This design was run with a modified .lib file in place of the original IHP SG13G2 PDK's. Gate delays, capacitances and power were changed (see the excerpt below), so these are not the results of the original IHP SG13G2. The PDK's .lef, .gds and wire RC files are unchanged.

## config.mk

```make
export PLATFORM = ihp-sg13g2
export DESIGN_NAME = ps2_kbd_fifo_rx_flat
export DESIGN_NICKNAME = d
export VERILOG_FILES = /design/src/rtl/ps2_kbd_fifo_rx_pkg.sv /design/src/rtl/ps2_kbd_fifo_rx_if.sv /design/src/rtl/ps2_kbd_fifo_rx_key2ascii.sv /design/src/rtl/ps2_kbd_fifo_rx.sv /design/src/flat_wrapper.sv
export SDC_FILE = /design/constraint.sdc
export NUM_CORES = 1
export LEC_CHECK = 0
export ABC_AREA = 1
export BUFFER_PORTS_ARGS = -buffer_cell sg13g2_buf_2
export CAP_MARGIN = 25
export CORE_MARGIN = 20
export CORE_UTILIZATION = 38
export DETAILED_ROUTE_END_ITERATION = 8
export GPL_TIMING_DRIVEN = 0
export HOLD_SLACK_MARGIN = 0.08
export LIB_FILES = /design/modified/sg13g2_stdcell_typ_1p20V_25C.lib
export PLACE_DENSITY = 0.65
export SYNTH_ARGS = -nofsm -noshare
export SYNTH_HDL_FRONTEND = slang
export SYNTH_SLANG_ARGS = --single-unit
```

## constraint.sdc

```tcl
create_clock -name i_sysclk -period 1.2 [get_ports i_sysclk]
set_input_delay 0.12 -clock i_sysclk [delete_from_list [all_inputs] [get_ports i_sysclk]]
set_output_delay 0.12 -clock i_sysclk [all_outputs]
set_load 0.01 [all_outputs]
```

## src/rtl/ps2_kbd_fifo_rx_pkg.sv

```systemverilog
// Shared definitions for the PS/2 keyboard receiver: frame FSM states,
// special scan codes and the frame validity check.
package ps2_kbd_fifo_rx_pkg;

    typedef enum logic [1:0] {
        ST_IDLE   = 2'd0,
        ST_DATA   = 2'd1,
        ST_PARITY = 2'd2,
        ST_STOP   = 2'd3
    } rx_state_t;

    localparam logic [7:0] PS2_BRK    = 8'hF0;
    localparam logic [7:0] PS2_EXT    = 8'hE0;
    localparam logic [7:0] PS2_LSHIFT = 8'h12;
    localparam logic [7:0] PS2_RSHIFT = 8'h59;
    localparam logic [7:0] PS2_CAPS   = 8'h58;
    localparam logic [7:0] ASCII_NONE = 8'h00;

    // A frame is good when data+parity hold an odd number of ones and stop=1.
    function automatic logic frame_ok(input logic [7:0] data, input logic parity,
                                      input logic stop);
        return (^{data, parity}) & stop;
    endfunction

endpackage

```

## src/rtl/ps2_kbd_fifo_rx_if.sv

```systemverilog
// Bus between the PS/2 receiver and its surroundings: raw PS/2 lines,
// FIFO read strobe, and the character/status outputs.
interface ps2_kbd_fifo_rx_if #(
    parameter int FIFO_DEPTH = 16
);
    localparam int CW = $clog2(FIFO_DEPTH) + 1;

    logic          ps2d;
    logic          ps2c;
    logic          rd_en;
    logic [7:0]    ascii;
    logic          valid;
    logic [CW-1:0] count;
    logic          overflow;
    logic          frame_err;
    logic          shift_held;
    logic          caps_lock;

    // System / keyboard side: drives the lines and the read strobe.
    modport master (
        output ps2d, ps2c, rd_en,
        input  ascii, valid, count, overflow, frame_err, shift_held, caps_lock
    );

    // Receiver side.
    modport slave (
        input  ps2d, ps2c, rd_en,
        output ascii, valid, count, overflow, frame_err, shift_held, caps_lock
    );
endinterface

```

## src/rtl/ps2_kbd_fifo_rx_key2ascii.sv

```systemverilog
// Scan-code set 2 to ASCII translation for the main alphanumeric block.
// Letters honour i_upper; digits and symbols pick their shifted glyph on
// i_shifted. Unmapped codes give ASCII_NONE.
module ps2_key2ascii
    import ps2_kbd_fifo_rx_pkg::*;
(
    input  logic [7:0] i_scan_code,
    input  logic       i_upper,
    input  logic       i_shifted,
    output logic [7:0] o_ascii
);

    logic [7:0] w_base;
    logic [7:0] w_alt;
    logic       w_letter;

    // Table lookup: base glyph and shifted glyph for each code.
    always_comb begin
        w_base = ASCII_NONE;
        w_alt  = ASCII_NONE;
        case (i_scan_code)
            8'h1C: w_base = "a";   8'h32: w_base = "b";   8'h21: w_base = "c";
            8'h23: w_base = "d";   8'h24: w_base = "e";   8'h2B: w_base = "f";
            8'h34: w_base = "g";   8'h33: w_base = "h";   8'h43: w_base = "i";
            8'h3B: w_base = "j";   8'h42: w_base = "k";   8'h4B: w_base = "l";
            8'h3A: w_base = "m";   8'h31: w_base = "n";   8'h44: w_base = "o";
            8'h4D: w_base = "p";   8'h15: w_base = "q";   8'h2D: w_base = "r";
            8'h1B: w_base = "s";   8'h2C: w_base = "t";   8'h3C: w_base = "u";
            8'h2A: w_base = "v";   8'h1D: w_base = "w";   8'h22: w_base = "x";
            8'h35: w_base = "y";   8'h1A: w_base = "z";
            8'h45: {w_base, w_alt} = "0)";
            8'h16: {w_base, w_alt} = "1!";
            8'h1E: {w_base, w_alt} = "2@";
            8'h26: {w_base, w_alt} = "3#";
            8'h25: {w_base, w_alt} = "4$";
            8'h2E: {w_base, w_alt} = "5%";
            8'h36: {w_base, w_alt} = "6^";
            8'h3D: {w_base, w_alt} = "7&";
            8'h3E: {w_base, w_alt} = "8*";
            8'h46: {w_base, w_alt} = "9(";
            8'h0E: {w_base, w_alt} = "`~";
            8'h4E: {w_base, w_alt} = "-_";
            8'h55: {w_base, w_alt} = "=+";
            8'h54: {w_base, w_alt} = "[{";
            8'h5B: {w_base, w_alt} = "]}";
            8'h5D: {w_base, w_alt} = {8'h5C, 8'h7C};
            8'h4C: {w_base, w_alt} = ";:";
            8'h52: {w_base, w_alt} = {8'h27, 8'h22};
            8'h41: {w_base, w_alt} = ",<";
            8'h49: {w_base, w_alt} = ".>";
            8'h4A: {w_base, w_alt} = "/?";
            8'h29: {w_base, w_alt} = {8'h20, 8'h20};
            8'h5A: {w_base, w_alt} = {8'h0D, 8'h0D};
            8'h66: {w_base, w_alt} = {8'h08, 8'h08};
            8'h0D: {w_base, w_alt} = {8'h09, 8'h09};
            8'h76: {w_base, w_alt} = {8'h1B, 8'h1B};
            default: ;
        endcase
    end

    // Case selection: letters shift by 0x20, everything else picks a column.
    always_comb begin
        w_letter = (w_base >= 8'h61) && (w_base <= 8'h7A);
        if (w_letter)
            o_ascii = i_upper ? (w_base - 8'h20) : w_base;
        else
            o_ascii = i_shifted ? w_alt : w_base;
    end

endmodule

```

## src/rtl/ps2_kbd_fifo_rx.sv

```systemverilog
// PS/2 keyboard receiver: synchronise and deglitch the lines, capture
// 11-bit frames, decode make/break/extended prefixes and modifiers, and
// queue translated characters in a first-word-fall-through FIFO.
module ps2_kbd_fifo_rx
    import ps2_kbd_fifo_rx_pkg::*;
#(
    parameter int FIFO_DEPTH  = 16,
    parameter int FILTER_LEN  = 8,
    parameter int TIMEOUT_CYC = 200000
) (
    input  logic              i_sysclk,
    input  logic              i_reset_n,
    ps2_kbd_fifo_rx_if.slave  io_bus
);

    localparam int AW  = $clog2(FIFO_DEPTH);
    localparam int CW  = AW + 1;
    localparam int FCW = $clog2(FILTER_LEN + 1);
    localparam int WDW = $clog2(TIMEOUT_CYC + 1);

    // Line synchroniser and ps2c filter
    logic           r_ps2c_meta, r_ps2c_sync, r_ps2d_meta, r_ps2d_sync;
    logic [FCW-1:0] r_filt_cnt;
    logic           r_filt, r_filt_prev;
    logic           w_fall;

    // Two-flop synchronisers on both asynchronous lines.
    always_ff @(posedge i_sysclk) begin
        if (!i_reset_n) begin
            r_ps2c_meta <= 1'b0;
            r_ps2c_sync <= 1'b0;
            r_ps2d_meta <= 1'b0;
            r_ps2d_sync <= 1'b0;
        end else begin
            r_ps2c_meta <= io_bus.ps2c;
            r_ps2c_sync <= r_ps2c_meta;
            r_ps2d_meta <= io_bus.ps2d;
            r_ps2d_sync <= r_ps2d_meta;
        end
    end

    // Filtered ps2c follows the line only after FILTER_LEN agreeing samples.
    always_ff @(posedge i_sysclk) begin
        if (!i_reset_n) begin
            r_filt_cnt  <= '0;
            r_filt      <= 1'b0;
            r_filt_prev <= 1'b0;
        end else begin
            r_filt_prev <= r_filt;
            if (r_ps2c_sync == r_filt) begin
                r_filt_cnt <= '0;
            end else if (r_filt_cnt == FCW'(FILTER_LEN - 1)) begin
                r_filt     <= r_ps2c_sync;
                r_filt_cnt <= '0;
            end else begin
                r_filt_cnt <= r_filt_cnt + 1'b1;
            end
        end
    end

    assign w_fall = r_filt_prev & ~r_filt;

    // Frame FSM
    rx_state_t      r_state, w_state_next;
    logic [2:0]     r_bit_cnt, w_bit_cnt_next;
    logic [7:0]     r_data, w_data_next;
    logic           r_parity, w_parity_next;
    logic [WDW-1:0] r_wdog;
    logic           w_timeout, w_byte_ok, w_frame_bad;

    assign w_timeout = (r_state != ST_IDLE) && !w_fall && (r_wdog == WDW'(TIMEOUT_CYC - 1));

    // Frame capture state register.
    always_ff @(posedge i_sysclk) begin
        if (!i_reset_n) begin
            r_state   <= ST_IDLE;
            r_bit_cnt <= '0;
            r_data    <= '0;
            r_parity  <= 1'b0;
        end else begin
            r_state   <= w_state_next;
            r_bit_cnt <= w_bit_cnt_next;
            r_data    <= w_data_next;
            r_parity  <= w_parity_next;
        end
    end

    // Next state: bits are taken on each filtered falling edge of ps2c.
    always_comb begin
        w_state_next   = r_state;
        w_bit_cnt_next = r_bit_cnt;
        w_data_next    = r_data;
        w_parity_next  = r_parity;
        w_byte_ok      = 1'b0;
        w_frame_bad    = 1'b0;
        if (w_timeout) begin
            w_state_next = ST_IDLE;
            w_frame_bad  = 1'b1;
        end else begin
            case (r_state)
                ST_IDLE: begin
                    if (w_fall && !r_ps2d_sync) begin
                        w_state_next   = ST_DATA;
                        w_bit_cnt_next = '0;
                    end
                end
                ST_DATA: begin
                    if (w_fall) begin
                        w_data_next    = {r_ps2d_sync, r_data[7:1]};
                        w_bit_cnt_next = r_bit_cnt + 3'd1;
                        if (r_bit_cnt == 3'd7)
                            w_state_next = ST_PARITY;
                    end
                end
                ST_PARITY: begin
                    if (w_fall) begin
                        w_parity_next = r_ps2d_sync;
                        w_state_next  = ST_STOP;
                    end
                end
                ST_STOP: begin
                    if (w_fall) begin
                        w_state_next = ST_IDLE;
                        if (frame_ok(r_data, r_parity, r_ps2d_sync))
                            w_byte_ok = 1'b1;
                        else
                            w_frame_bad = 1'b1;
                    end
                end
                default: w_state_next = ST_IDLE;
            endcase
        end
    end

    // Watchdog: restarted by every fall, idle outside a frame.
    always_ff @(posedge i_sysclk) begin
        if (!i_reset_n)
            r_wdog <= '0;
        else if (r_state == ST_IDLE || w_fall)
            r_wdog <= '0;
        else
            r_wdog <= r_wdog + 1'b1;
    end

    // Accepted byte and error pulse registers.
    logic       r_rx_valid, r_frame_err;
    logic [7:0] r_rx_byte;

    always_ff @(posedge i_sysclk) begin
        if (!i_reset_n) begin
            r_rx_valid  <= 1'b0;
            r_rx_byte   <= '0;
            r_frame_err <= 1'b0;
        end else begin
            r_rx_valid  <= w_byte_ok;
            r_rx_byte   <= r_data;
            r_frame_err <= w_frame_bad;
        end
    end

    // Decoder: prefixes, modifiers and translation
    logic       r_brk, r_ext, r_lshift, r_rshift, r_caps_held, r_caps_lock;
    logic       w_shift_held, w_char_key, w_push;
    logic [7:0] w_key_ascii;

    assign w_shift_held = r_lshift | r_rshift;

    ps2_key2ascii u_key2ascii (
        .i_scan_code (r_rx_byte),
        .i_upper     (w_shift_held ^ r_caps_lock),
        .i_shifted   (w_shift_held),
        .o_ascii     (w_key_ascii)
    );

    // A plain make of a non-modifier key yields a character candidate.
    always_comb begin
        w_char_key = r_rx_valid && !r_brk && !r_ext
                     && (r_rx_byte != PS2_BRK) && (r_rx_byte != PS2_EXT)
                     && (r_rx_byte != PS2_LSHIFT) && (r_rx_byte != PS2_RSHIFT)
                     && (r_rx_byte != PS2_CAPS);
        w_push = w_char_key && (w_key_ascii != ASCII_NONE);
    end

    // Prefix flags and modifier state; any non-prefix byte clears the prefixes.
    always_ff @(posedge i_sysclk) begin
        if (!i_reset_n) begin
            r_brk       <= 1'b0;
            r_ext       <= 1'b0;
            r_lshift    <= 1'b0;
            r_rshift    <= 1'b0;
            r_caps_held <= 1'b0;
            r_caps_lock <= 1'b0;
        end else if (r_rx_valid) begin
            if (r_rx_byte == PS2_BRK) begin
                r_brk <= 1'b1;
            end else if (r_rx_byte == PS2_EXT) begin
                r_ext <= 1'b1;
            end else begin
                r_brk <= 1'b0;
                r_ext <= 1'b0;
                if (!r_ext) begin
                    if (r_brk) begin
                        case (r_rx_byte)
                            PS2_LSHIFT: r_lshift    <= 1'b0;
                            PS2_RSHIFT: r_rshift    <= 1'b0;
                            PS2_CAPS:   r_caps_held <= 1'b0;
                            default: ;
                        endcase
                    end else begin
                        case (r_rx_byte)
                            PS2_LSHIFT: r_lshift <= 1'b1;
                            PS2_RSHIFT: r_rshift <= 1'b1;
                            PS2_CAPS: begin
                                if (!r_caps_held) begin
                                    r_caps_lock <= ~r_caps_lock;
                                    r_caps_held <= 1'b1;
                                end
                            end
                            default: ;
                        endcase
                    end
                end
            end
        end
    end

    // Character FIFO
    logic [7:0]    r_mem [FIFO_DEPTH];
    logic [AW-1:0] r_wr_ptr, r_rd_ptr;
    logic [CW-1:0] r_count;
    logic          r_overflow;
    logic          w_full, w_empty, w_pop, w_wr;

    assign w_full  = (r_count == CW'(FIFO_DEPTH));
    assign w_empty = (r_count == '0);
    assign w_pop   = io_bus.rd_en & ~w_empty;
    // A pop in the same cycle frees the slot, so a full FIFO still accepts.
    assign w_wr    = w_push & (~w_full | w_pop);

    // Storage array, no reset needed.
    always_ff @(posedge i_sysclk) begin
        if (w_wr)
            r_mem[r_wr_ptr] <= w_key_ascii;
    end

    // Pointers, occupancy and sticky overflow.
    always_ff @(posedge i_sysclk) begin
        if (!i_reset_n) begin
            r_wr_ptr   <= '0;
            r_rd_ptr   <= '0;
            r_count    <= '0;
            r_overflow <= 1'b0;
        end else begin
            if (w_wr)
                r_wr_ptr <= r_wr_ptr + 1'b1;
            if (w_pop)
                r_rd_ptr <= r_rd_ptr + 1'b1;
            case ({w_wr, w_pop})
                2'b10:   r_count <= r_count + 1'b1;
                2'b01:   r_count <= r_count - 1'b1;
                default: ;
            endcase
            if (w_push && !w_wr)
                r_overflow <= 1'b1;
        end
    end

    assign io_bus.ascii      = w_empty ? ASCII_NONE : r_mem[r_rd_ptr];
    assign io_bus.valid      = ~w_empty;
    assign io_bus.count      = r_count;
    assign io_bus.overflow   = r_overflow;
    assign io_bus.frame_err  = r_frame_err;
    assign io_bus.shift_held = w_shift_held;
    assign io_bus.caps_lock  = r_caps_lock;

endmodule

```

## src/flat_wrapper.sv

```systemverilog
// flat-port wrapper written by rule: the top's interface ports become plain ports
module ps2_kbd_fifo_rx_flat import ps2_kbd_fifo_rx_pkg::*;
#(
    parameter int FIFO_DEPTH  = 16,
    parameter int FILTER_LEN  = 8,
    parameter int TIMEOUT_CYC = 200000
)
  (i_sysclk, i_reset_n, io_bus_ps2d, io_bus_ps2c, io_bus_rd_en, io_bus_ascii, io_bus_valid, io_bus_count, io_bus_overflow, io_bus_frame_err, io_bus_shift_held, io_bus_caps_lock);
  ps2_kbd_fifo_rx_if #(.FIFO_DEPTH(FIFO_DEPTH)) io_bus_i ();
  input  logic i_sysclk;
  input  logic i_reset_n;
  input wire logic [$bits(io_bus_i.ps2d)-1:0] io_bus_ps2d;
  input wire logic [$bits(io_bus_i.ps2c)-1:0] io_bus_ps2c;
  input wire logic [$bits(io_bus_i.rd_en)-1:0] io_bus_rd_en;
  output wire logic [$bits(io_bus_i.ascii)-1:0] io_bus_ascii;
  output wire logic [$bits(io_bus_i.valid)-1:0] io_bus_valid;
  output wire logic [$bits(io_bus_i.count)-1:0] io_bus_count;
  output wire logic [$bits(io_bus_i.overflow)-1:0] io_bus_overflow;
  output wire logic [$bits(io_bus_i.frame_err)-1:0] io_bus_frame_err;
  output wire logic [$bits(io_bus_i.shift_held)-1:0] io_bus_shift_held;
  output wire logic [$bits(io_bus_i.caps_lock)-1:0] io_bus_caps_lock;
  assign io_bus_i.ps2d = io_bus_ps2d;
  assign io_bus_i.ps2c = io_bus_ps2c;
  assign io_bus_i.rd_en = io_bus_rd_en;
  assign io_bus_ascii = io_bus_i.ascii;
  assign io_bus_valid = io_bus_i.valid;
  assign io_bus_count = io_bus_i.count;
  assign io_bus_overflow = io_bus_i.overflow;
  assign io_bus_frame_err = io_bus_i.frame_err;
  assign io_bus_shift_held = io_bus_i.shift_held;
  assign io_bus_caps_lock = io_bus_i.caps_lock;
  ps2_kbd_fifo_rx #(.FIFO_DEPTH(FIFO_DEPTH), .FILTER_LEN(FILTER_LEN), .TIMEOUT_CYC(TIMEOUT_CYC)) u_core (.i_sysclk(i_sysclk), .i_reset_n(i_reset_n), .io_bus(io_bus_i));
endmodule
```

## ihp-sg13g2_excerpts/config.mk

```make
# From ihp-sg13g2/config.mk (excerpt)
# The design's config.mk overrides what is set with ?=.
export DONT_USE_CELLS += \
sg13g2_lgcp_1 \
sg13g2_sighold \
sg13g2_slgcp_1 \
sg13g2_dfrbp_2
export IO_PLACER_V ?= Metal2
export IO_PLACER_H ?= Metal3
export CORE_MARGIN ?= 17.5
export PLACE_DENSITY ?= 0.65
export MIN_ROUTING_LAYER    ?= Metal2
export MAX_ROUTING_LAYER    ?= Metal5
```

## ihp-sg13g2_excerpts/tech.lef

```lef
# From ihp-sg13g2/lef/sg13g2_tech.lef (excerpt)
LAYER Metal2
  TYPE ROUTING ;
  DIRECTION VERTICAL ;
  PITCH 0.48 ;
  WIDTH 0.20 ;
END Metal2
LAYER Metal3
  TYPE ROUTING ;
  DIRECTION HORIZONTAL ;
  PITCH 0.42 ;
  WIDTH 0.20 ;
END Metal3
LAYER Metal4
  TYPE ROUTING ;
  DIRECTION VERTICAL ;
  PITCH 0.48 ;
  WIDTH 0.20 ;
END Metal4
LAYER Metal5
  TYPE ROUTING ;
  DIRECTION HORIZONTAL ;
  PITCH 0.42 ;
  WIDTH 0.20 ;
END Metal5
# From ihp-sg13g2/lef/sg13g2_stdcell.lef (excerpt)
SITE CoreSite
  CLASS CORE ;
  SIZE 0.48 BY 3.78 ;
END CoreSite
```

## ihp-sg13g2_excerpts/setRC.tcl

```tcl
# From ihp-sg13g2/setRC.tcl (excerpt)
# kohm/um and pF/um, for estimates until the routed wires are extracted.
set_layer_rc -layer Metal2 -resistance 2.53519E-03 -capacitance 1.69121E-04
set_layer_rc -layer Metal3 -resistance 1.54329E-03 -capacitance 1.82832E-04
set_layer_rc -layer Metal4 -resistance 6.31424E-04 -capacitance 1.66454E-04
set_layer_rc -layer Metal5 -resistance 6.84051E-04 -capacitance 8.57431E-05
set_wire_rc -signal -resistance 2.07259E-03 -capacitance 1.73072E-04
set_wire_rc -clock -resistance 2.48603E-03 -capacitance 1.44812E-04
```

## ihp-sg13g2_excerpts/modified/cells.lib

```liberty
/* modified .lib: these are not the original PDK's values */
/* Excerpt of the modified library that the flow read. Cells: for some kinds of gate, the type with
   the most instances after synthesis of run 1. Some cells of the worst setup path after synthesis
   of run 1 are included. Delay tables are given for some arcs of that path, cut to the rows and
   columns near its slews and loads. The other tables are samples, cut to their first index points.
   Everything else is left out. */
/* /design/modified/sg13g2_stdcell_typ_1p20V_25C.lib (modified) */
library (sg13g2_stdcell_typ_1p20V_25C) {
  delay_model : table_lookup;
  capacitive_load_unit (1,pf);
  leakage_power_unit : "1pW";
  time_unit : "1ns";
  voltage_unit : "1V";
  nom_voltage : 1.2;
  power_lut_template (POWER_7x7ds1) {
    variable_1 : input_transition_time;
    variable_2 : total_output_net_capacitance;
  }
  lu_table_template (TIMING_DELAY_7x7ds1) {
    variable_1 : input_net_transition;
    variable_2 : total_output_net_capacitance;
  }
  power_lut_template (passive_POWER_7x1ds1) {
    variable_1 : input_transition_time;
  }
  cell (sg13g2_a21oi_1) {
    area : 9.072;
    cell_leakage_power : 191.177;
    pin (Y) {
      direction : "output";
      function : "!((A1*A2)+B1)";
      internal_power () {
        related_pin : "B1";
        rise_power (POWER_7x7ds1) {
          index_1 ("0.0186, 0.0966");
          index_2 ("0.001, 0.0234, 0.039");
          values ( \
            "0.00211659, 0.00253889, 0.00249994", \
            "0.00206049, 0.00230401, 0.00234934" \
          );
        }
      }
    }
    pin (A1) {
      direction : "input";
      capacitance : 0.00304406;
    }
    pin (A2) {
      direction : "input";
      capacitance : 0.00307998;
    }
    pin (B1) {
      direction : "input";
      capacitance : 0.00290707;
    }
  }
  cell (sg13g2_a21oi_2) {
    area : 14.5152;
    pin (Y) {
      direction : "output";
      function : "!((A1*A2)+B1)";
      timing () {
        related_pin : "A1";
        timing_sense : negative_unate;
        timing_type : combinational;
        cell_rise (TIMING_DELAY_7x7ds1) {
          index_1 ("0.0186, 0.0966");
          index_2 ("0.001, 0.0468, 0.078");
          values ( \
            "0.0375665, 0.157098, 0.236722", \
            "0.0592222, 0.185586, 0.265615" \
          );
        }
      }
    }
    pin (A1) {
      direction : "input";
      capacitance : 0.00587117;
    }
    pin (A2) {
      direction : "input";
      capacitance : 0.00614108;
    }
    pin (B1) {
      direction : "input";
      capacitance : 0.00569651;
    }
  }
  cell (sg13g2_and2_1) {
    area : 9.072;
    cell_leakage_power : 206.415;
    pin (X) {
      direction : "output";
      function : "(A*B)";
      timing () {
        related_pin : "A";
        timing_sense : positive_unate;
        timing_type : combinational;
        cell_rise (TIMING_DELAY_7x7ds1) {
          index_1 ("0.0186, 0.0966, 0.174");
          index_2 ("0.001, 0.0234, 0.039");
          values ( \
            "0.0716013, 0.145889, 0.193088", \
            "0.106366, 0.181705, 0.228822", \
            "0.12918, 0.205411, 0.252772" \
          );
        }
      }
    }
    pin (A) {
      direction : "input";
      capacitance : 0.00233916;
    }
    pin (B) {
      direction : "input";
      capacitance : 0.00233323;
    }
  }
  cell (sg13g2_buf_1) {
    area : 7.2576;
    cell_leakage_power : 163.269;
    pin (X) {
      direction : "output";
      function : "A";
    }
    pin (A) {
      direction : "input";
      capacitance : 0.00169754;
    }
  }
  cell (sg13g2_buf_8) {
    area : 23.5872;
    pin (X) {
      direction : "output";
      function : "A";
      timing () {
        related_pin : "A";
        timing_sense : positive_unate;
        timing_type : combinational;
        cell_fall (TIMING_DELAY_7x7ds1) {
          index_1 ("0.0186, 0.0966");
          index_2 ("0.001, 0.1872");
          values ( \
            "0.0472806, 0.096438", \
            "0.0751485, 0.125213" \
          );
        }
      }
    }
    pin (A) {
      direction : "input";
      capacitance : 0.00642433;
    }
  }
  cell (sg13g2_dfrbpq_1) {
    area : 48.9888;
    cell_leakage_power : 719.828;
    pin (Q) {
      direction : "output";
      function : "IQ";
      timing () {
        related_pin : "CLK";
        timing_sense : non_unate;
        timing_type : rising_edge;
        cell_fall (TIMING_DELAY_7x7ds1) {
          index_1 ("0.0186, 0.0966, 0.174");
          index_2 ("0.001, 0.0234");
          values ( \
            "0.101828, 0.138018", \
            "0.12665, 0.162923", \
            "0.143337, 0.179591" \
          );
        }
      }
    }
    pin (CLK) {
      direction : "input";
      capacitance : 0.00290816;
      internal_power () {
        rise_power (passive_POWER_7x1ds1) {
          index_1 ("0.0186, 0.0966");
          values ( \
            "0.00894791, 0.00863501" \
          );
        }
      }
    }
    pin (D) {
      direction : "input";
      capacitance : 0.0014906;
    }
    pin (RESET_B) {
      direction : "input";
      capacitance : 0.00534099;
    }
    ff (IQ,IQN) {
      clear : "RESET_B'";
      clocked_on : "CLK";
      next_state : "D";
    }
  }
  cell (sg13g2_inv_1) {
    area : 5.4432;
    cell_leakage_power : 72.4537;
    pin (Y) {
      direction : "output";
      function : "!(A)";
    }
    pin (A) {
      direction : "input";
      capacitance : 0.00246601;
    }
  }
  cell (sg13g2_inv_8) {
    area : 18.144;
    pin (Y) {
      direction : "output";
      function : "!(A)";
      timing () {
        related_pin : "A";
        timing_sense : negative_unate;
        timing_type : combinational;
        cell_rise (TIMING_DELAY_7x7ds1) {
          index_1 ("0.0186, 0.0966");
          index_2 ("0.001, 0.1872");
          values ( \
            "0.0146985, 0.0761651", \
            "0.0270446, 0.114313" \
          );
        }
      }
    }
    pin (A) {
      direction : "input";
      capacitance : 0.0193076;
    }
  }
  cell (sg13g2_nand2_1) {
    area : 7.2576;
    cell_leakage_power : 99.1196;
    pin (Y) {
      direction : "output";
      function : "!(A*B)";
      timing () {
        related_pin : "A";
        timing_sense : negative_unate;
        timing_type : combinational;
        cell_rise (TIMING_DELAY_7x7ds1) {
          index_1 ("0.0186, 0.0966");
          index_2 ("0.001, 0.0234");
          values ( \
            "0.0240811, 0.0920719", \
            "0.0463279, 0.137284" \
          );
        }
      }
    }
    pin (A) {
      direction : "input";
      capacitance : 0.00277049;
    }
    pin (B) {
      direction : "input";
      capacitance : 0.002859;
    }
  }
  cell (sg13g2_nor2_1) {
    area : 7.2576;
    cell_leakage_power : 97.0205;
    pin (Y) {
      direction : "output";
      function : "!(A+B)";
      timing () {
        related_pin : "B";
        timing_sense : negative_unate;
        timing_type : combinational;
        cell_rise (TIMING_DELAY_7x7ds1) {
          index_1 ("0.0186, 0.0966, 0.174");
          index_2 ("0.001, 0.0234");
          values ( \
            "0.0212662, 0.10073", \
            "0.034991, 0.121913", \
            "0.0424045, 0.141869" \
          );
        }
      }
      internal_power () {
        related_pin : "B";
        rise_power (POWER_7x7ds1) {
          index_1 ("0.0186, 0.0966, 0.174");
          index_2 ("0.001, 0.0234, 0.039");
          values ( \
            "0.00180351, 0.00214083, 0.00214286", \
            "0.00173615, 0.00193633, 0.001965", \
            "0.00186057, 0.00191847, 0.00193384" \
          );
        }
      }
    }
    pin (A) {
      direction : "input";
      capacitance : 0.00237173;
    }
    pin (B) {
      direction : "input";
      capacitance : 0.00227687;
    }
  }
  cell (sg13g2_nor2_2) {
    area : 10.8864;
    pin (Y) {
      direction : "output";
      function : "!(A+B)";
      timing () {
        related_pin : "A";
        timing_sense : negative_unate;
        timing_type : combinational;
        cell_fall (TIMING_DELAY_7x7ds1) {
          index_1 ("0.0186, 0.0966");
          index_2 ("0.001, 0.0234");
          values ( \
            "0.0141869, 0.0304901", \
            "0.0293339, 0.0551796" \
          );
        }
      }
    }
    pin (A) {
      direction : "input";
      capacitance : 0.00452659;
    }
    pin (B) {
      direction : "input";
      capacitance : 0.00437137;
    }
  }
  cell (sg13g2_o21ai_1) {
    area : 9.072;
    cell_leakage_power : 159.566;
    pin (Y) {
      direction : "output";
      function : "!((A1+A2)*B1)";
      timing () {
        related_pin : "A1";
        timing_sense : negative_unate;
        timing_type : combinational;
        cell_rise (TIMING_DELAY_7x7ds1) {
          index_1 ("0.0186, 0.0966, 0.174");
          index_2 ("0.001, 0.0234, 0.039");
          values ( \
            "0.0534732, 0.178902, 0.264787", \
            "0.0762786, 0.204826, 0.290938", \
            "0.0911072, 0.227012, 0.313439" \
          );
        }
      }
    }
    pin (A1) {
      direction : "input";
      capacitance : 0.00330412;
    }
    pin (A2) {
      direction : "input";
      capacitance : 0.00327379;
    }
    pin (B1) {
      direction : "input";
      capacitance : 0.00314544;
    }
  }
  cell (sg13g2_tiehi) {
    area : 7.2576;
    cell_leakage_power : 74.3246;
    pin (L_HI) {
      direction : "output";
      function : "1";
    }
  }
  cell (sg13g2_xnor2_1) {
    area : 14.5152;
    cell_leakage_power : 214.244;
    pin (Y) {
      direction : "output";
      function : "!(A^B)";
      timing () {
        related_pin : "A";
        timing_sense : non_unate;
        timing_type : combinational;
        cell_rise (TIMING_DELAY_7x7ds1) {
          index_1 ("0.0186, 0.0966");
          index_2 ("0.001, 0.0234, 0.039");
          values ( \
            "0.0598357, 0.205057, 0.303982", \
            "0.0901316, 0.240441, 0.339767" \
          );
        }
      }
    }
    pin (A) {
      direction : "input";
      capacitance : 0.00449743;
    }
    pin (B) {
      direction : "input";
      capacitance : 0.00407065;
    }
  }
}
```

(results with the modified .lib)
[Word-level counts from Yosys, hierarchy flattened]
Memory sizes are Yosys's and may differ from the RTL's. A register that Yosys moved wholly into a read port is not among the register bits.
Cells that the tools add are included.
Storage, ports and cells
  memory bits (writable): 128
  bits in read-only memories: 0
  latch bits: 0
  memories: 1
  bits in registers: 72
Memories
  u_core.r_mem: depth 16, bits a word 8, read ports 1, clocked after memory_dff 1, wr ports 1, RTL line ps2_kbd_fifo_rx.sv:228  | logic [7:0] r_mem [FIFO_DEPTH];
Operators by class
  div/mod/pow operators: 0
  mux-type cells: 37
  equality and inequality tests: 78
  magnitude comparators: 2
  add/subtract/negate cells: 8
  shift operators: 0
  reduce and logical (&&, ||, !) cells: 41
  bitwise gates (word level): 21
  multipliers: 0
Operators by type and width (count)
  $pmux 7 s52: 1
  $eq 8x6->1 const B: 23
  $pmux 7 s26: 1
  $eq 8x7->1 const B: 22
  $eq 8x5->1 const B: 8
  $mux 8: 4
  $reduce_and 5->1: 4
  $mux 1: 19
  $add 18x1->18 const B: 1
  $eq 18x18->1 const B: 1
  $eq 8x4->1 const B: 2
  $eq 8x8->1 const B: 2
  $ne 8x7->1 const B: 2
  $ne 8x8->1 const B: 2
  $not 1->1: 14
  $logic_and 1x1->1: 13
  $add 4x1->4 const B: 3
  $ne 2x1->1 const B: 6
  $mux 2: 5
  $pmux 5 s2: 1
  $reduce_xor 9->1: 1
  $ge 8x7->1 const B: 1
  $le 8x7->1 const B: 1
  $mux 4: 2
  other kinds (30): 48

[Logic depth before layout (Yosys ltp)]
Gate-level depths: netlist of run 1.
  depth after elaboration: 12
  gate-level depth with buffers: 27
  gate-level depth less buffers: 25

[Modules after synthesis]
From an unflattened synthesis of run 1, not the netlist that was laid out.
Second synthesis, totals
  cells, all modules: 1462
  area, all modules: 20622.5 sq um
By module, submodules not included
  ps2_kbd_fifo_rx: cells each 1172, times used 1, area an instance 18285.5 sq um, seq. area each 9993.7 sq um
  ps2_key2ascii: cells each 290, times used 1, area an instance 2336.9 sq um, seq. area each 0.0 sq um

[Worst setup path before layout of run 1]
OpenSTA, ideal clock, no wires.
  path kind: reg2reg
  start point: register u_core.r_rx_byte[4]
  end point: memory u_core.r_mem[1][1]
  setup time: 0.078 ns
  slack: 0.092 ns
  path buffers: 5
  required time: 1.122 ns
  clock period less this slack: 1.108 ns
  cell stages (with the launch flop): 25
  arrival: 1.030 ns
  cell sequence: dfrbpq_1 -> buf_8 -> inv_8 -> nor2_2 -> nand2_1 -> buf_8 -> nor2_1 -> nor2_1 -> inv_1 -> nor2_2 -> inv_2 -> nor2b_2 -> nand2_2 -> nor2_1 -> inv_1 -> nor2b_1 -> nand2_1 -> nor3_1 -> nor2b_1 -> buf_4 -> nor3_1 -> nor2_2 -> buf_8 -> buf_8 -> a21oi_2
Between the ends
  longest elaborated chain between the ends: 10
  elaborated cells between the ends (all ways): 76
  those cells by class: add/sub: 1; order compare: 2; eq/ne: 57; mux: 7; bitwise: 1; reduce/logical: 8
RTL lines
  from (decl): RTL line ps2_kbd_fifo_rx.sv:147  | logic [7:0] r_rx_byte;
  from (signal assigned): RTL line ps2_kbd_fifo_rx.sv:156  | r_rx_byte <= r_data;
  $eq 8x7->1 (tied with other cells): RTL line ps2_kbd_fifo_rx_key2ascii.sv:21  | case (i_scan_code)
  $pmux 7 s52 or $logic_and 1x1->1 (tied branches): RTL line ps2_kbd_fifo_rx_key2ascii.sv:21, ps2_kbd_fifo_rx.sv:178
  $sub 8x6->8 (tied with other cells): RTL line ps2_kbd_fifo_rx_key2ascii.sv:65  | o_ascii = i_upper ? (w_base - 8'h20) : w_base;
  $mux 8 (tied with other cells): RTL line ps2_kbd_fifo_rx_key2ascii.sv:65
  $mux 8 or $logic_and 1x1->1 (tied branches): RTL line ps2_kbd_fifo_rx_key2ascii.sv:64, ps2_kbd_fifo_rx.sv:179
  $reduce_bool 8->1 or $logic_and 1x1->1 (tied branches): RTL line ps2_kbd_fifo_rx.sv:181, ps2_kbd_fifo_rx.sv:180
  $logic_and 1x1->1: RTL line ps2_kbd_fifo_rx.sv:181  | w_push = w_char_key && (w_key_ascii != ASCII_NONE);
  $and 1x1->1: RTL line ps2_kbd_fifo_rx.sv:238  | assign w_wr = w_push & (~w_full | w_pop);
  $mux 1: RTL line ps2_kbd_fifo_rx.sv:242  | if (w_wr)
  $mux 1 (implied by the code): RTL line ps2_kbd_fifo_rx.sv:243  | r_mem[r_wr_ptr] <= w_key_ascii;
  to (decl): RTL line ps2_kbd_fifo_rx.sv:228
Several ways; a longest one is shown, not always the timed one.

[Worst setup path in the final report of run 1]
  start point: register u_core.r_rx_byte[4]
  end point: memory u_core.r_mem[15][5]
Same word-level chain as after synthesis.

[Use of the excerpt's cells after synthesis of run 1]
Instances and area
  nor2_1: count 411, area of all instances 2982.9 sq um
  dfrbpq_1: count 188, area of all instances 9209.9 sq um
  inv_1: count 127, area of all instances 691.3 sq um
  a21oi_1: count 103, area of all instances 934.4 sq um
  nor2_2: count 48, area of all instances 522.5 sq um
  buf_1: count 39, area of all instances 283.0 sq um
  a21oi_2: count 29, area of all instances 420.9 sq um
  nand2_1: count 29, area of all instances 210.5 sq um
  buf_8: count 20, area of all instances 471.7 sq um
  xnor2_1: count 11, area of all instances 159.7 sq um
  o21ai_1: count 4, area of all instances 36.3 sq um
  and2_1: count 3, area of all instances 27.2 sq um
  inv_8: count 1, area of all instances 18.1 sq um
  tiehi: count 1, area of all instances 7.3 sq um
  other types (18): count 349, area of all instances 3412.8 sq um
  total: count 1363, area of all instances 19388.6 sq um

[Cell delays on the worst setup path before layout of run 1]
OpenSTA, ideal clock, no wires.
Launch
  path kind: reg2reg
  launch clock arrival: 0.0000 ns
Arcs
  dfrbpq_1: timing arc CLK->Q, edge in and out rise->fall, slew at the input 0.0000 ns, load capacitance 0.0063 pF, cell delay 0.1045 ns, output arrival 0.1045 ns
  buf_8: timing arc A->X, edge in and out fall->fall, slew at the input 0.0196 ns, load capacitance 0.0320 pF, cell delay 0.0558 ns, output arrival 0.1603 ns
  inv_8: timing arc A->Y, edge in and out fall->rise, slew at the input 0.0206 ns, load capacitance 0.0113 pF, cell delay 0.0184 ns, output arrival 0.1788 ns
  nor2_2: timing arc A->Y, edge in and out rise->fall, slew at the input 0.0127 ns, load capacitance 0.0058 pF, cell delay 0.0164 ns, output arrival 0.1951 ns
  nand2_1: timing arc A->Y, edge in and out fall->rise, slew at the input 0.0117 ns, load capacitance 0.0065 pF, cell delay 0.0384 ns, output arrival 0.2335 ns
  buf_8: timing arc A->X, edge in and out rise->rise, slew at the input 0.0430 ns, load capacitance 0.0256 pF, cell delay 0.0580 ns, output arrival 0.2916 ns
  nor2_1: timing arc A->Y, edge in and out rise->fall, slew at the input 0.0205 ns, load capacitance 0.0024 pF, cell delay 0.0174 ns, output arrival 0.3090 ns
  nor2_1: timing arc A->Y, edge in and out fall->rise, slew at the input 0.0144 ns, load capacitance 0.0053 pF, cell delay 0.0395 ns, output arrival 0.3485 ns
  inv_1: timing arc A->Y, edge in and out rise->fall, slew at the input 0.0370 ns, load capacitance 0.0043 pF, cell delay 0.0298 ns, output arrival 0.3782 ns
  nor2_2: timing arc B->Y, edge in and out fall->rise, slew at the input 0.0209 ns, load capacitance 0.0050 pF, cell delay 0.0263 ns, output arrival 0.4045 ns
  inv_2: timing arc A->Y, edge in and out rise->fall, slew at the input 0.0233 ns, load capacitance 0.0067 pF, cell delay 0.0228 ns, output arrival 0.4273 ns
  nor2b_2: timing arc A->Y, edge in and out fall->rise, slew at the input 0.0156 ns, load capacitance 0.0082 pF, cell delay 0.0308 ns, output arrival 0.4581 ns
  nand2_2: timing arc B->Y, edge in and out rise->fall, slew at the input 0.0319 ns, load capacitance 0.0068 pF, cell delay 0.0535 ns, output arrival 0.5115 ns
  nor2_1: timing arc B->Y, edge in and out fall->rise, slew at the input 0.0383 ns, load capacitance 0.0025 pF, cell delay 0.0302 ns, output arrival 0.5417 ns
  inv_1: timing arc A->Y, edge in and out rise->fall, slew at the input 0.0261 ns, load capacitance 0.0064 pF, cell delay 0.0316 ns, output arrival 0.5733 ns
  nor2b_1: timing arc A->Y, edge in and out fall->rise, slew at the input 0.0247 ns, load capacitance 0.0055 pF, cell delay 0.0383 ns, output arrival 0.6116 ns
  nand2_1: timing arc B->Y, edge in and out rise->fall, slew at the input 0.0389 ns, load capacitance 0.0024 pF, cell delay 0.0502 ns, output arrival 0.6618 ns
  nor3_1: timing arc B->Y, edge in and out fall->rise, slew at the input 0.0420 ns, load capacitance 0.0023 pF, cell delay 0.0545 ns, output arrival 0.7163 ns
  nor2b_1: timing arc A->Y, edge in and out rise->fall, slew at the input 0.0437 ns, load capacitance 0.0027 pF, cell delay 0.0199 ns, output arrival 0.7362 ns
  buf_4: timing arc A->X, edge in and out fall->fall, slew at the input 0.0137 ns, load capacitance 0.0212 pF, cell delay 0.0556 ns, output arrival 0.7918 ns
  nor3_1: timing arc C->Y, edge in and out fall->rise, slew at the input 0.0232 ns, load capacitance 0.0045 pF, cell delay 0.0527 ns, output arrival 0.8444 ns
  nor2_2: timing arc A->Y, edge in and out rise->fall, slew at the input 0.0587 ns, load capacitance 0.0063 pF, cell delay 0.0270 ns, output arrival 0.8715 ns
  buf_8: timing arc A->X, edge in and out fall->fall, slew at the input 0.0172 ns, load capacitance 0.0279 pF, cell delay 0.0539 ns, output arrival 0.9254 ns
  buf_8: timing arc A->X, edge in and out fall->fall, slew at the input 0.0195 ns, load capacitance 0.0593 pF, cell delay 0.0630 ns, output arrival 0.9883 ns
  a21oi_2: timing arc A1->Y, edge in and out fall->rise, slew at the input 0.0281 ns, load capacitance 0.0015 pF, cell delay 0.0415 ns, output arrival 1.0298 ns
At the end point
  arrival: 1.0298 ns
  required time: 1.1216 ns
  slack: 0.0918 ns

(results with the modified .lib)
==> results of run 1 <==
registers in the layout, indices dropped and copies added, names as in the netlist, 2 cells and up, named ones only:
register	flops
u_core.io_bus.count	5
u_core.r_bit_cnt	3
u_core.r_state	2
u_core.r_wr_ptr	4
u_core.r_rd_ptr	4
u_core.r_data	8
u_core.r_wdog	18
u_core.r_mem	112
u_core.r_rx_byte	8
u_core.r_filt_cnt	4
where the power goes:
part | switching (W) | internal (W)
clock network | 0.00189 | 0.00406
registers | 0.000107 | 0.00704
logic | 0.00133 | 0.000900
total | 0.00333 | 0.0120
worst min path at each step:
stage | cells after the start | end | slack [ps] | start
2_1_floorplan | 1 | u_core.r_ps2c_sync | 150 | u_core.r_ps2c_meta
5_1_grt | 1 | u_core.r_ps2d_sync | 170 | u_core.r_ps2d_meta
3_3_place_gp | 1 | u_core.r_ps2c_sync | 160 | u_core.r_ps2c_meta
3_5_place_dp | 1 | u_core.r_ps2c_sync | 160 | u_core.r_ps2c_meta
4_1_cts | 1 | u_core.r_ps2c_sync | 160 | u_core.r_ps2c_meta
6_report | 1 | u_core.r_ps2c_sync | 160 | u_core.r_ps2c_meta
final cells by class:
cell class / instances / area, µm²
Clock buffer: 53 / 1560
Fill cell: 2693 / 22500
Tie cell: 189 / 1370
Inverter: 151 / 974
Multi-Input combinational cell: 949 / 9610
Timing Repair Buffer: 263 / 3980
Buffer: 65 / 1110
Sequential cell: 188 / 9220
per-stage QoR:
step | area, µm² | setup slack, ps | power, W | hold WS [ps] | TNS, ps
floorplan | 20700 | 91.8 | 0.00815 | 155 | 0
global placement | 20900 | -185 | 0.00878 | 158 | -15830
detailed placement | 21300 | -521 | 0.00894 | 157 | -46870
CTS | 26600 | -144 | 0.0151 | 162 | -10170
global route | 27800 | -265 | 0.0159 | 168 | -25620
finish | 27800 | -180 | 0.0153 | 162 | -13500
logic make-up after synthesis:
kind of cell	count (synthesis)
AO/OA/AOI/OAI	137
XOR/XNOR	12
buffers and inverters	224
flip-flops	188
other	2
AND/OR/NAND/NOR	800
Yosys cell counts, types with 3 or more instances:
library cell / instances
buf_8: 20
and2_1: 3
nand2_2: 19
a21oi_1: 103
a21oi_2: 29
nand2_1: 29
buf_4: 13
xnor2_1: 11
nor2b_2: 4
buf_1: 39
nor2b_1: 69
inv_1: 127
o21ai_1: 4
dfrbpq_1: 188
nor3_2: 12
nor3_1: 173
inv_2: 19
nor2_2: 48
nor2_1: 411
inv_4: 4
nand3_1: 8
nor4_1: 20
per-layer routing:
| metal | vias up | GRT usage |
|---|---|---|
| Metal1 | 5291 | - |
| Metal2 | 4571 | 0.208 |
| Metal3 | 418 | 0.130 |
| Metal4 | 8 | 0.00289 |
| Metal5 | - | 0 |
critical path, cell delays in order (launching register included):
cell and delay, ps:
dfrbpq_1 120, buf_8 60, nor2_2 20, nand2_2 40, buf_8 60, buf_16 50
nor2_2 20, nor2_2 50, inv_2 30, nor2_2 50, nand2_2 60, nor4_2 50
inv_1 40, nor4_2 110, nand2_2 90, nor3_2 60, nor2b_2 40, buf_2 60
nor2b_2 50, nor2_2 30, buf_8 60, buf_1 60, buf_8 60, nor2_2 20
nor2_2 30, inv_2 20
repair_timing:
| action | in CTS | in global routing |
|---|---|---|
| pin swaps | 72 | 97 |
| endpoints found under the hold margin | 7 | 0 |
| setup buffers | 149 | 77 |
| hold buffers | 4 | 0 |
| gates resized for setup | 424 | 189 |
| setup endpoints to repair | 127 | 157 |
==> results.ini, run 1 <==
[detailed_routing]
wl_metal4_mm = 2.81
metal2_length_mm = 24.0
route.detailed.drc = 0
metal3WireLength_mm = 18.9
dr.first_iter.drc_count = 601
wire_per_inst_um = 24.6
ant_nets = 0
vias = 10300
top_layer_used = Metal5
drt_wl_total_mm = 45.8
vias_per_cell = 5.54
drt-pass1-iter-count = 4

[grt]
grt_max_degree = 17
grt.total_usage = 0.0832
grt_overflow = 0
grt_pass1_wl_mm = 68.4
grt_pass1_vias = 10200
antenna_found_initial = 0

[die]
num_tap_cells = 0
start_util = 0.385
die_x_um = 266
core_area_um2 = 50300
die_y_um = 266
fp-row-count = 59
die-area_um2 = 70700
ios = 23

[power_and_ir_drop]
p_leak_nw = 2140
ir_drop_v = 0.00899
p_per_area_nw_per_um2 = 551

[worst_hold_path]
hold_class = register to register

[synth]
synth_area_um2 = 19400
synth_comb_area_leader = simple AND/OR/NAND/NOR gates
ys_types = 32
yosysTopAreaCell = dfrbpq_1
yosysSeqAreaShare = 0.475
yosysTopAreaCellShare = 0.475
ys_warn_count = 1
syn_avg_cell_area_um2 = 14.2
ys_ff_latch = 188
synth_flop_cell = dfrbpq_1
synth_compound_area_frac = 0.0723
synth_xor_xnor_area_share = 0.00898
yosys.area_share.simple = 0.348
synthTopCellsByArea = dfrbpq_1 48%, nor2_1 15%, nor3_1 8.1%, a21oi_1 4.8%, inv_1 3.6%
syn_inst = 1363
synthMuxAreaShare = 0

[finish]
syn_to_final_growth_pct = 43.5
layout_common_cells = 307 x nor2_1, 188 x tiehi, 183 x dfrbpq_1
final_common_cell = nor2_1
layout-drive-gt1-share = 0.360
final_nets = 1861
num_antenna_cells = 0
utilization = 0.553
finalNonFillerCells = 1858

[worst_setup_path]
critPathCapture = u_core.r_mem[15][5]
worstReg2RegStart = u_core.r_rx_byte[4]
end_kind = register
start_kind = register
r2r_cells = 25
crit_fanout = 7
r2r-end = u_core.r_mem[15][5]
reg2reg_slack_ps = -180
critPathKind = register to register
cp-startpoint = u_core.r_rx_byte[4]
arrival_ps = 1550
worstPathRequired_ps = 1370

[place]
place_inst = 1627
gp_congestion = 0.492
dpl.hpwl_mm = 30.7
io_buffers = 20

[clock_tree]
cts-htree-levels = 5
clock_path_buffers = 3
clock-sinks = 188
clock_latency_ps = 240
cts_made_buffers = 49
path_clk_slew_ps = 20
cts_tree = built
root_buffer = buf_8

[sta]
setup_viol = 119
drv_fanout = 1
min_period_over_period = 1.15
fin_crit_ps = 1380
skew_ps = 5.89
hold_viol_final = 0
finalWorstSetupSlack_ps = -180
fmax_mhz = 724
slew_headroom = 0.925
rsz0062_at_grt = yes
worst_pin_slew_ps = 187
slew_violations = 0

[job]
drv_cap = 0

[outcome]
violations = fanout limit, setup timing
status = complete, but fails checks

Power figures use the tool's default switching activity.
==> run 2: changes to the inputs <==
--- a/config.mk
+++ b/config.mk
@@ -8,13 +8,15 @@
 export ABC_AREA = 1
 export BUFFER_PORTS_ARGS = -buffer_cell sg13g2_buf_2
 export CAP_MARGIN = 25
+export CELL_PAD_IN_SITES_DETAIL_PLACEMENT = 1
+export CELL_PAD_IN_SITES_GLOBAL_PLACEMENT = 1
 export CORE_MARGIN = 20
 export CORE_UTILIZATION = 38
 export DETAILED_ROUTE_END_ITERATION = 8
 export GPL_TIMING_DRIVEN = 0
 export HOLD_SLACK_MARGIN = 0.08
 export LIB_FILES = /design/modified/sg13g2_stdcell_typ_1p20V_25C.lib
-export PLACE_DENSITY = 0.65
+export PLACE_DENSITY = 0.77
 export SYNTH_ARGS = -nofsm -noshare
 export SYNTH_HDL_FRONTEND = slang
 export SYNTH_SLANG_ARGS = --single-unit
(results with the modified .lib)
==> run 2 against run 1 <==
The flow still finishes with violations (fanout limit, setup timing); highest routed layer unchanged; largest cell class unchanged; routed wire length increased by 28%; largest power group unchanged; critical path depth decreased by 3; final area decreased by 2.1%; global-route usage increased by 1.0 points.
==> results.ini, run 2 (synthesis results as in run 1) <==
[finish]
syn_to_final_growth_pct = 40.4
fill_cells = 3454  ; +28%
largest_reg_flops = 112  ; unchanged
final_common_cell = nor2_1
final_nets = 1865  ; +0.21%
largest-register = u_core.r_mem
top_regs = u_core.r_mem (112), u_core.r_wdog (18)
multiInputGateArea_um2 = 9460  ; -1.6%
design_area_um2 = 27200  ; -2.1%
seq_area_um2 = 9220  ; unchanged
num_antenna_cells = 0  ; unchanged
layout_common_cells = 333 x nor2_1, 188 x tiehi, 183 x dfrbpq_1
layout-drive-gt1-share = 0.329  ; -0.0308

[worst_setup_path]
path_common_cell = nor2_2
worstPathRequired_ps = 1360  ; about the same
crit_fanout = 8  ; +1
end_kind = register
cpLargestDelayFamily = simple AND/OR/NAND/NOR gates
start_kind = register
path_buf_inv = 9  ; -1
max_stage_delay_ps = 130  ; about the same
worstReg2RegStart = u_core.r_rx_byte[6]
cp-startpoint = u_core.r_rx_byte[6]
arrival_ps = 1660  ; +110 ps
path_cells = inv_1 -> nor2_2 -> buf_2 -> nand2_2 -> buf_1 -> nor2_2 -> nor2_2 -> inv_2 -> nor2_1 -> nand2_2 -> nor4_2 -> buf_1 -> nand2_2 -> nor3_2 -> nor2b_2 -> buf_1 -> buf_2 -> nor3_2 -> nor2_2 -> buf_16 -> buf_16 -> a21oi_2
cpMaxStageDelayCell = nor4_2
critPathKind = register to register

[clock_tree]
clock-sinks = 188  ; unchanged
clock_latency_ps = 250  ; about the same
cts_tree = built
clock_path_buffers = 3  ; unchanged
cts_made_buffers = 49  ; unchanged
path_clk_slew_ps = 30  ; about the same
cts-htree-levels = 5  ; unchanged
root_buffer = buf_8

[sta]
setup_viol = 120  ; +0.84%
drv_fanout = 1  ; unchanged
hold_viol_final = 0  ; unchanged
slew_headroom = 0.916  ; -0.00940
worst_pin_slew_ps = 211  ; +23.6 ps
slew_violations = 0  ; unchanged
fmax_mhz = 666  ; -8.0%
fin_crit_ps = 1500  ; +120 ps
rsz0062_at_grt = yes
min_period_over_period = 1.25  ; +0.100
skew_ps = 9.44  ; +3.55 ps
fin_hold_ws_ps = 161  ; -0.687 ps
finalWorstSetupSlack_ps = -300  ; -120 ps

[grt]
grt_max_degree = 17  ; unchanged
grt_pass1_wl_mm = 75.6  ; +11%
grt_overflow = 0  ; unchanged
grt_pass1_vias = 10500  ; +3.5%
grt.total_usage = 0.0933  ; +0.0101
antenna_found_initial = 0  ; unchanged

[die]
num_tap_cells = 0  ; unchanged
die-area_um2 = 70700  ; unchanged
ios = 23  ; unchanged
die_x_um = 266  ; unchanged
die_y_um = 266  ; unchanged
fp-row-count = 59  ; unchanged
start_util = 0.385  ; unchanged
core_area_um2 = 50300  ; unchanged

[detailed_routing]
ant_nets = 0  ; unchanged
metal3WireLength_mm = 22.5  ; +19%
dr.first_iter.drc_count = 888  ; +48%
vias = 11100  ; +8.0%
drt-pass1-iter-count = 6  ; +2
wl_metal4_mm = 4.44  ; +58%
wire_per_inst_um = 31.3  ; +27%
vias_per_cell = 5.97  ; +7.8%
metal2_length_mm = 31.4  ; +31%
route.detailed.drc = 0  ; unchanged
drt_wl_total_mm = 58.4  ; +28%
top_layer_used = Metal5

[outcome]
status = complete, but fails checks
violations = fanout limit, setup timing

[place]
dpl_cell_area_um2 = 21300  ; unchanged
gp_congestion = 0.477  ; -3.1%
io_buffers = 20  ; unchanged
dpl.hpwl_mm = 34.6  ; +13%

[worst_hold_path]
hold_class = register to register
min_from = u_core.r_ps2d_meta

[power_and_ir_drop]
ir_drop_v = 0.0129  ; +44%
p_leak_nw = 1880  ; -12%
clkPwrFrac = 0.389  ; about the same
seqPwrFrac = 0.457  ; -0.009
p_per_area_nw_per_um2 = 575  ; +4.3%
netSwitchingPower_w = 0.00362  ; +8.8%
swShare = 0.231  ; +0.0142
power_w = 0.0157  ; +2.1%
internal_power_w = 0.0120  ; +0.25%
p_comb_frac = 0.154  ; +0.009

[job]
drv_cap = 0  ; unchanged

-- run 2: cell types whose count changed in the layout (fill, tap and decap cells not counted), sizes merged --
cell  change
buf       +4
-- run 2: through the flow --
step	setup slack [ps]	setup TNS, ps	util	cells
2_1_floorplan	91.8	0	-	1550
3_3_place_gp	-218	-19490	0.416	1570
3_5_place_dp	-591	-51620	0.424	1627
4_1_cts	-158	-13010	0.498	1777
5_1_grt	-409	-38590	0.541	1862
6_report	-300	-28530	0.541	1862
-- run 2: final timing paths --
kind / slack [ps] / depth (start not counted) / end
setup reg to reg: -300 / 22 / u_core.r_mem[2][2]
setup / recovery: -300 / 22 / u_core.r_mem[2][2]
hold / removal: 160 / 1 / u_core.r_ps2d_sync
hold reg to reg: 160 / 1 / u_core.r_ps2d_sync
-- run 2: repair_timing --
| action | in CTS | in global routing |
|---|---|---|
| pin swaps | 38 | 90 |
| resized for setup | 245 | 279 |
| setup buffers | 98 | 105 |
| setup endpoints to repair | 134 | 155 |
| hold buffers | 4 | 0 |
| hold endpoints to repair | 7 | 0 |
-- run 2: area by class of cell --
type	count	area share
clock buffer	53	0.0574
inverter	151	0.0356
tie	189	0.0504
buffer	66	0.0417
timing repair buffer	266	0.129
multi-input combinational	949	0.347
sequential	188	0.339
-- run 2: metal layers --
metal / vias to the layer above / GRT usage
Metal5: - / 0
Metal3: 532 / 0.141
Metal4: 2 / 0.00295
Metal1: 5297 / -
Metal2: 5279 / 0.240
-- run 2: power groups by stage --
stage          combinational, W  sequential (W)  clock [W]
6_report                0.00241         0.00716    0.00609
2_1_floorplan           0.00100         0.00715          0
3_5_place_dp            0.00187         0.00717          0
5_1_grt                 0.00263         0.00717    0.00639
4_1_cts                 0.00205         0.00713    0.00605
3_3_place_gp            0.00166         0.00716          0
==> run 3: changes to the inputs <==
--- a/config.mk
+++ b/config.mk
@@ -5,7 +5,7 @@
 export SDC_FILE = /design/constraint.sdc
 export NUM_CORES = 1
 export LEC_CHECK = 0
-export ABC_AREA = 1
+export ABC_AREA = 0
 export BUFFER_PORTS_ARGS = -buffer_cell sg13g2_buf_2
 export CAP_MARGIN = 25
 export CELL_PAD_IN_SITES_DETAIL_PLACEMENT = 1
@@ -16,7 +16,7 @@
 export GPL_TIMING_DRIVEN = 0
 export HOLD_SLACK_MARGIN = 0.08
 export LIB_FILES = /design/modified/sg13g2_stdcell_typ_1p20V_25C.lib
-export PLACE_DENSITY = 0.77
+export PLACE_DENSITY = 0.74
 export SYNTH_ARGS = -nofsm -noshare
 export SYNTH_HDL_FRONTEND = slang
 export SYNTH_SLANG_ARGS = --single-unit
==> constraint.sdc (replaced) <==
create_clock -name i_sysclk -period 1.2 [get_ports i_sysclk]
set_input_delay 0.12 -clock i_sysclk [delete_from_list [all_inputs] [get_ports i_sysclk]]
set_output_delay 0.12 -clock i_sysclk [all_outputs]
set_load 0.1 [all_outputs]
(results with the modified .lib)
==> run 3 against run 2 <==
The flow still finishes with violations (fanout limit, setup timing); count of clock-buffer cells in the layout is 2 higher; setup slack worse by 180 ps; die area is 0.92% lower.
==> results.ini, run 3 <==
[outcome]
status = complete, but fails checks
violations = fanout limit, setup timing

[worst_hold_path]
hold_depth = 4  ; +3
min_from = i_reset_n
min_to = u_core.r_brk
hold_class = input port to register

[sta]
min_period_over_period = 1.40  ; +0.150
finalWorstSetupSlack_ps = -480  ; -180 ps
rsz0062_at_grt = yes
fmax_mhz = 595  ; -11%
slew_headroom = 0.855  ; -0.0608
drv_fanout = 1  ; unchanged
worst_pin_slew_ps = 363  ; +152 ps
slew_violations = 0  ; unchanged
hold_viol_final = 0  ; unchanged
setup_viol = 130  ; +8.3%
skew_ps = 6.91  ; -2.53 ps
fin_crit_ps = 1680  ; +180 ps
fin_hold_ws_ps = 144  ; -16.9 ps

[die]
die_y_um = 265  ; -0.46%
core_area_um2 = 49100  ; -2.3%
num_tap_cells = 0  ; unchanged
start_util = 0.390  ; +0.00488
die_x_um = 265  ; -0.46%
die-area_um2 = 70000  ; -0.92%
fp-row-count = 58  ; -1.7%
ios = 23  ; unchanged

[synth]
ys_top_cells_by_count = 188 x dfrbpq_1, 126 x mux2_1, 88 x nor2_1
synth_xor_xnor_area_share = 0.0280  ; +0.0190
synth_compound_area_frac = 0.0607  ; -0.0116
synth_comb_area_leader = multiplexers
yosysSeqAreaShare = 0.480  ; +0.00522
synth_area_um2 = 19200  ; -1.1%
yosysMostFrequentCell = dfrbpq_1
yosysTopAreaCell = dfrbpq_1
syn_inst = 1008  ; -26%
ys_types = 36  ; +13%
ys_ff_latch = 188  ; unchanged
synthMuxAreaShare = 0.190  ; +0.190
syn_avg_cell_area_um2 = 19.0  ; +34%
ys_warn_count = 1  ; unchanged
yosys.area_share.simple = 0.176  ; -0.172
synth_flop_cell = dfrbpq_1
yosysTopAreaCellShare = 0.480  ; +0.00522
synthTopCellsByArea = dfrbpq_1 48%, mux2_1 12%, mux4_1 7.0%, nor2_1 3.3%, buf_1 2.7%

[finish]
largest-register = u_core.r_mem
syn_to_final_growth_pct = 37.2
final_common_cell = tiehi
largest_reg_flops = 112  ; unchanged
top_regs = u_core.r_mem (112), u_core.r_wdog (18)
num_antenna_cells = 0  ; unchanged
final_nets = 1455  ; -22%
layout_common_cells = 188 x tiehi, 177 x dfrbpq_1, 142 x buf_1
layout-drive-gt1-share = 0.206  ; -0.123
finalNonFillerCells = 1454  ; -22%

[worst_setup_path]
end_kind = register
path_cells = buf_8 -> buf_16 -> buf_16 -> buf_1 -> buf_1 -> nand2_1 -> nor2_2 -> a22oi_1 -> nand4_1 -> buf_1 -> nor4_2 -> nand3_1 -> and4_1 -> buf_8 -> buf_16 -> buf_1 -> mux2_1
cpLargestDelayFamily = simple AND/OR/NAND/NOR gates
worstPathRequired_ps = 1360  ; about the same
start_kind = register
arrival_ps = 1840  ; +180 ps
crit_fanout = 8  ; unchanged
r2r_cells = 17  ; -23%
worstReg2RegStart = u_core.r_rx_byte[1]
max_stage_delay_ps = 220  ; +90 ps
path_common_cell = buf_1
path_buf_inv = 9  ; unchanged
r2r-end = u_core.r_mem[11][5]
critPathKind = register to register
cpMaxStageDelayCell = nand4_1
reg2reg_slack_ps = -480  ; -180 ps

[clock_tree]
clock-sinks = 188  ; unchanged
path_clk_slew_ps = 20  ; about the same
cts-htree-levels = 5  ; unchanged
clock_latency_ps = 240  ; about the same
cts_tree = built
clock_path_buffers = 3  ; unchanged
cts_made_buffers = 49  ; unchanged
root_buffer = buf_8

[job]
drv_cap = 0  ; unchanged

[grt]
grt_pass1_vias = 9380  ; -11%
grt_overflow = 0  ; unchanged
grt_pass1_wl_mm = 69.4  ; -8.2%
grt.total_usage = 0.0863  ; -0.00693
grt_max_degree = 17  ; unchanged
antenna_found_initial = 0  ; unchanged

[power_and_ir_drop]
p_leak_nw = 2000  ; +6.5%
power_w = 0.0145  ; -7.2%
ir_drop_v = 0.0109  ; -16%
p_per_area_nw_per_um2 = 553  ; -3.9%

[place]
io_buffers = 19  ; -5.0%
pre_cts_slack_ps = -1040  ; -451 ps
gp_congestion = 0.490  ; +2.8%
dpl.hpwl_mm = 31.4  ; -9.4%
place_inst = 1270  ; -22%

[detailed_routing]
drt-pass1-iter-count = 5  ; -1
vias_per_cell = 6.46  ; +8.2%
drt_wl_total_mm = 49.4  ; -15%
wire_per_inst_um = 33.9  ; +8.3%
vias = 9386  ; -16%
ant_nets = 0  ; unchanged
route.detailed.drc = 0  ; unchanged
dr.first_iter.drc_count = 814  ; -8.3%

## run 3: cell count changes after synthesis, sizes merged, moves of 35 or more
cell / before / now
a21oi: 132 / 40
buf: 73 / 112
inv: 151 / 23
mux2: 0 / 127
mux4: 0 / 35
nor2: 459 / 88
nor2b: 73 / 26
nor3: 185 / 28
o21ai: 4 / 43
## run 3: worst min-delay path, stage by stage
cell and delay [ps]:
buf_1 80, buf_1 90, o21ai_1 50, nor2_1 20
## run 3: worst max path at each step
| stage | startpoint | end | slack [ps] | depth (start not counted) |
|---|---|---|---|---|
| 6_report | u_core.r_rx_byte[1] | u_core.r_mem[11][5] | -480 | 17 |
| 5_1_grt | u_core.r_rx_byte[1] | u_core.r_mem[9][2] | -540 | 15 |
| 4_1_cts | u_core.r_rx_byte[3] | u_core.r_mem[8][3] | -340 | 18 |
| 3_5_place_dp | u_core.r_rx_byte[3] | u_core.r_mem[2][1] | -1040 | 14 |
| 3_3_place_gp | u_core.r_rx_byte[1] | u_core.r_mem[2][1] | -640 | 11 |
| 2_1_floorplan | u_core.r_rx_byte[1] | u_core.r_mem[4][5] | -130 | 12 |
## run 3: area by class of cell
| class | count | area (µm²) |
|---|---|---|
| Buffer | 106 | 1720 |
| Clock buffer | 55 | 1580 |
| Fill cell | 3093 | 22800 |
| Inverter | 23 | 145 |
| Multi-Input combinational cell | 683 | 9010 |
| Sequential cell | 188 | 9230 |
| Tie cell | 189 | 1370 |
| Timing Repair Buffer | 210 | 3250 |
## run 3: power by group
group	internal (W)	switching [W]
clock network	0.00408	0.00195
logic	0.000698	0.000778
registers	0.00699	0.0000470
total	0.0118	0.00277
## run 3: logic make-up (layout without fill, tap and decap cells)
kind of cell / count (synthesis) / after routing
mux: 162 / 162
buf+inv: 135 / 394
xor+xnor: 37 / 37
simple gates: 368 / 368
flops: 188 / 188
other cells: 2 / 189
compound gates: 116 / 116
## run 3: through the flow
step                      TNS (ps)   util  area, µm²
after floorplan              -8440      -      20700
after global placement      -63280  0.426      20900
after detailed placement   -108140  0.434      21300
after CTS                   -35140  0.515      25300
after global routing        -60030  0.535      26300
final                       -52530  0.535      26300
## run 3: repair_timing
| action | 4_1_cts | 5_1_grt |
|---|---|---|
| hold buffers | 2 | 0 |
| endpoints found under the setup margin | 146 | 141 |
| endpoints found under the hold margin | 2 | 0 |
| setup buffers | 111 | 64 |
| gates resized for setup | 247 | 90 |
| pin swaps | 46 | 38 |
## run 3: layer usage
| metal | track usage | wire [µm] |
|---|---|---|
| Metal2 | 0.223 | 26700 |
| Metal3 | 0.128 | 19400 |
| Metal4 | 0.00477 | 3090 |
| Metal5 | 0 | 144 |
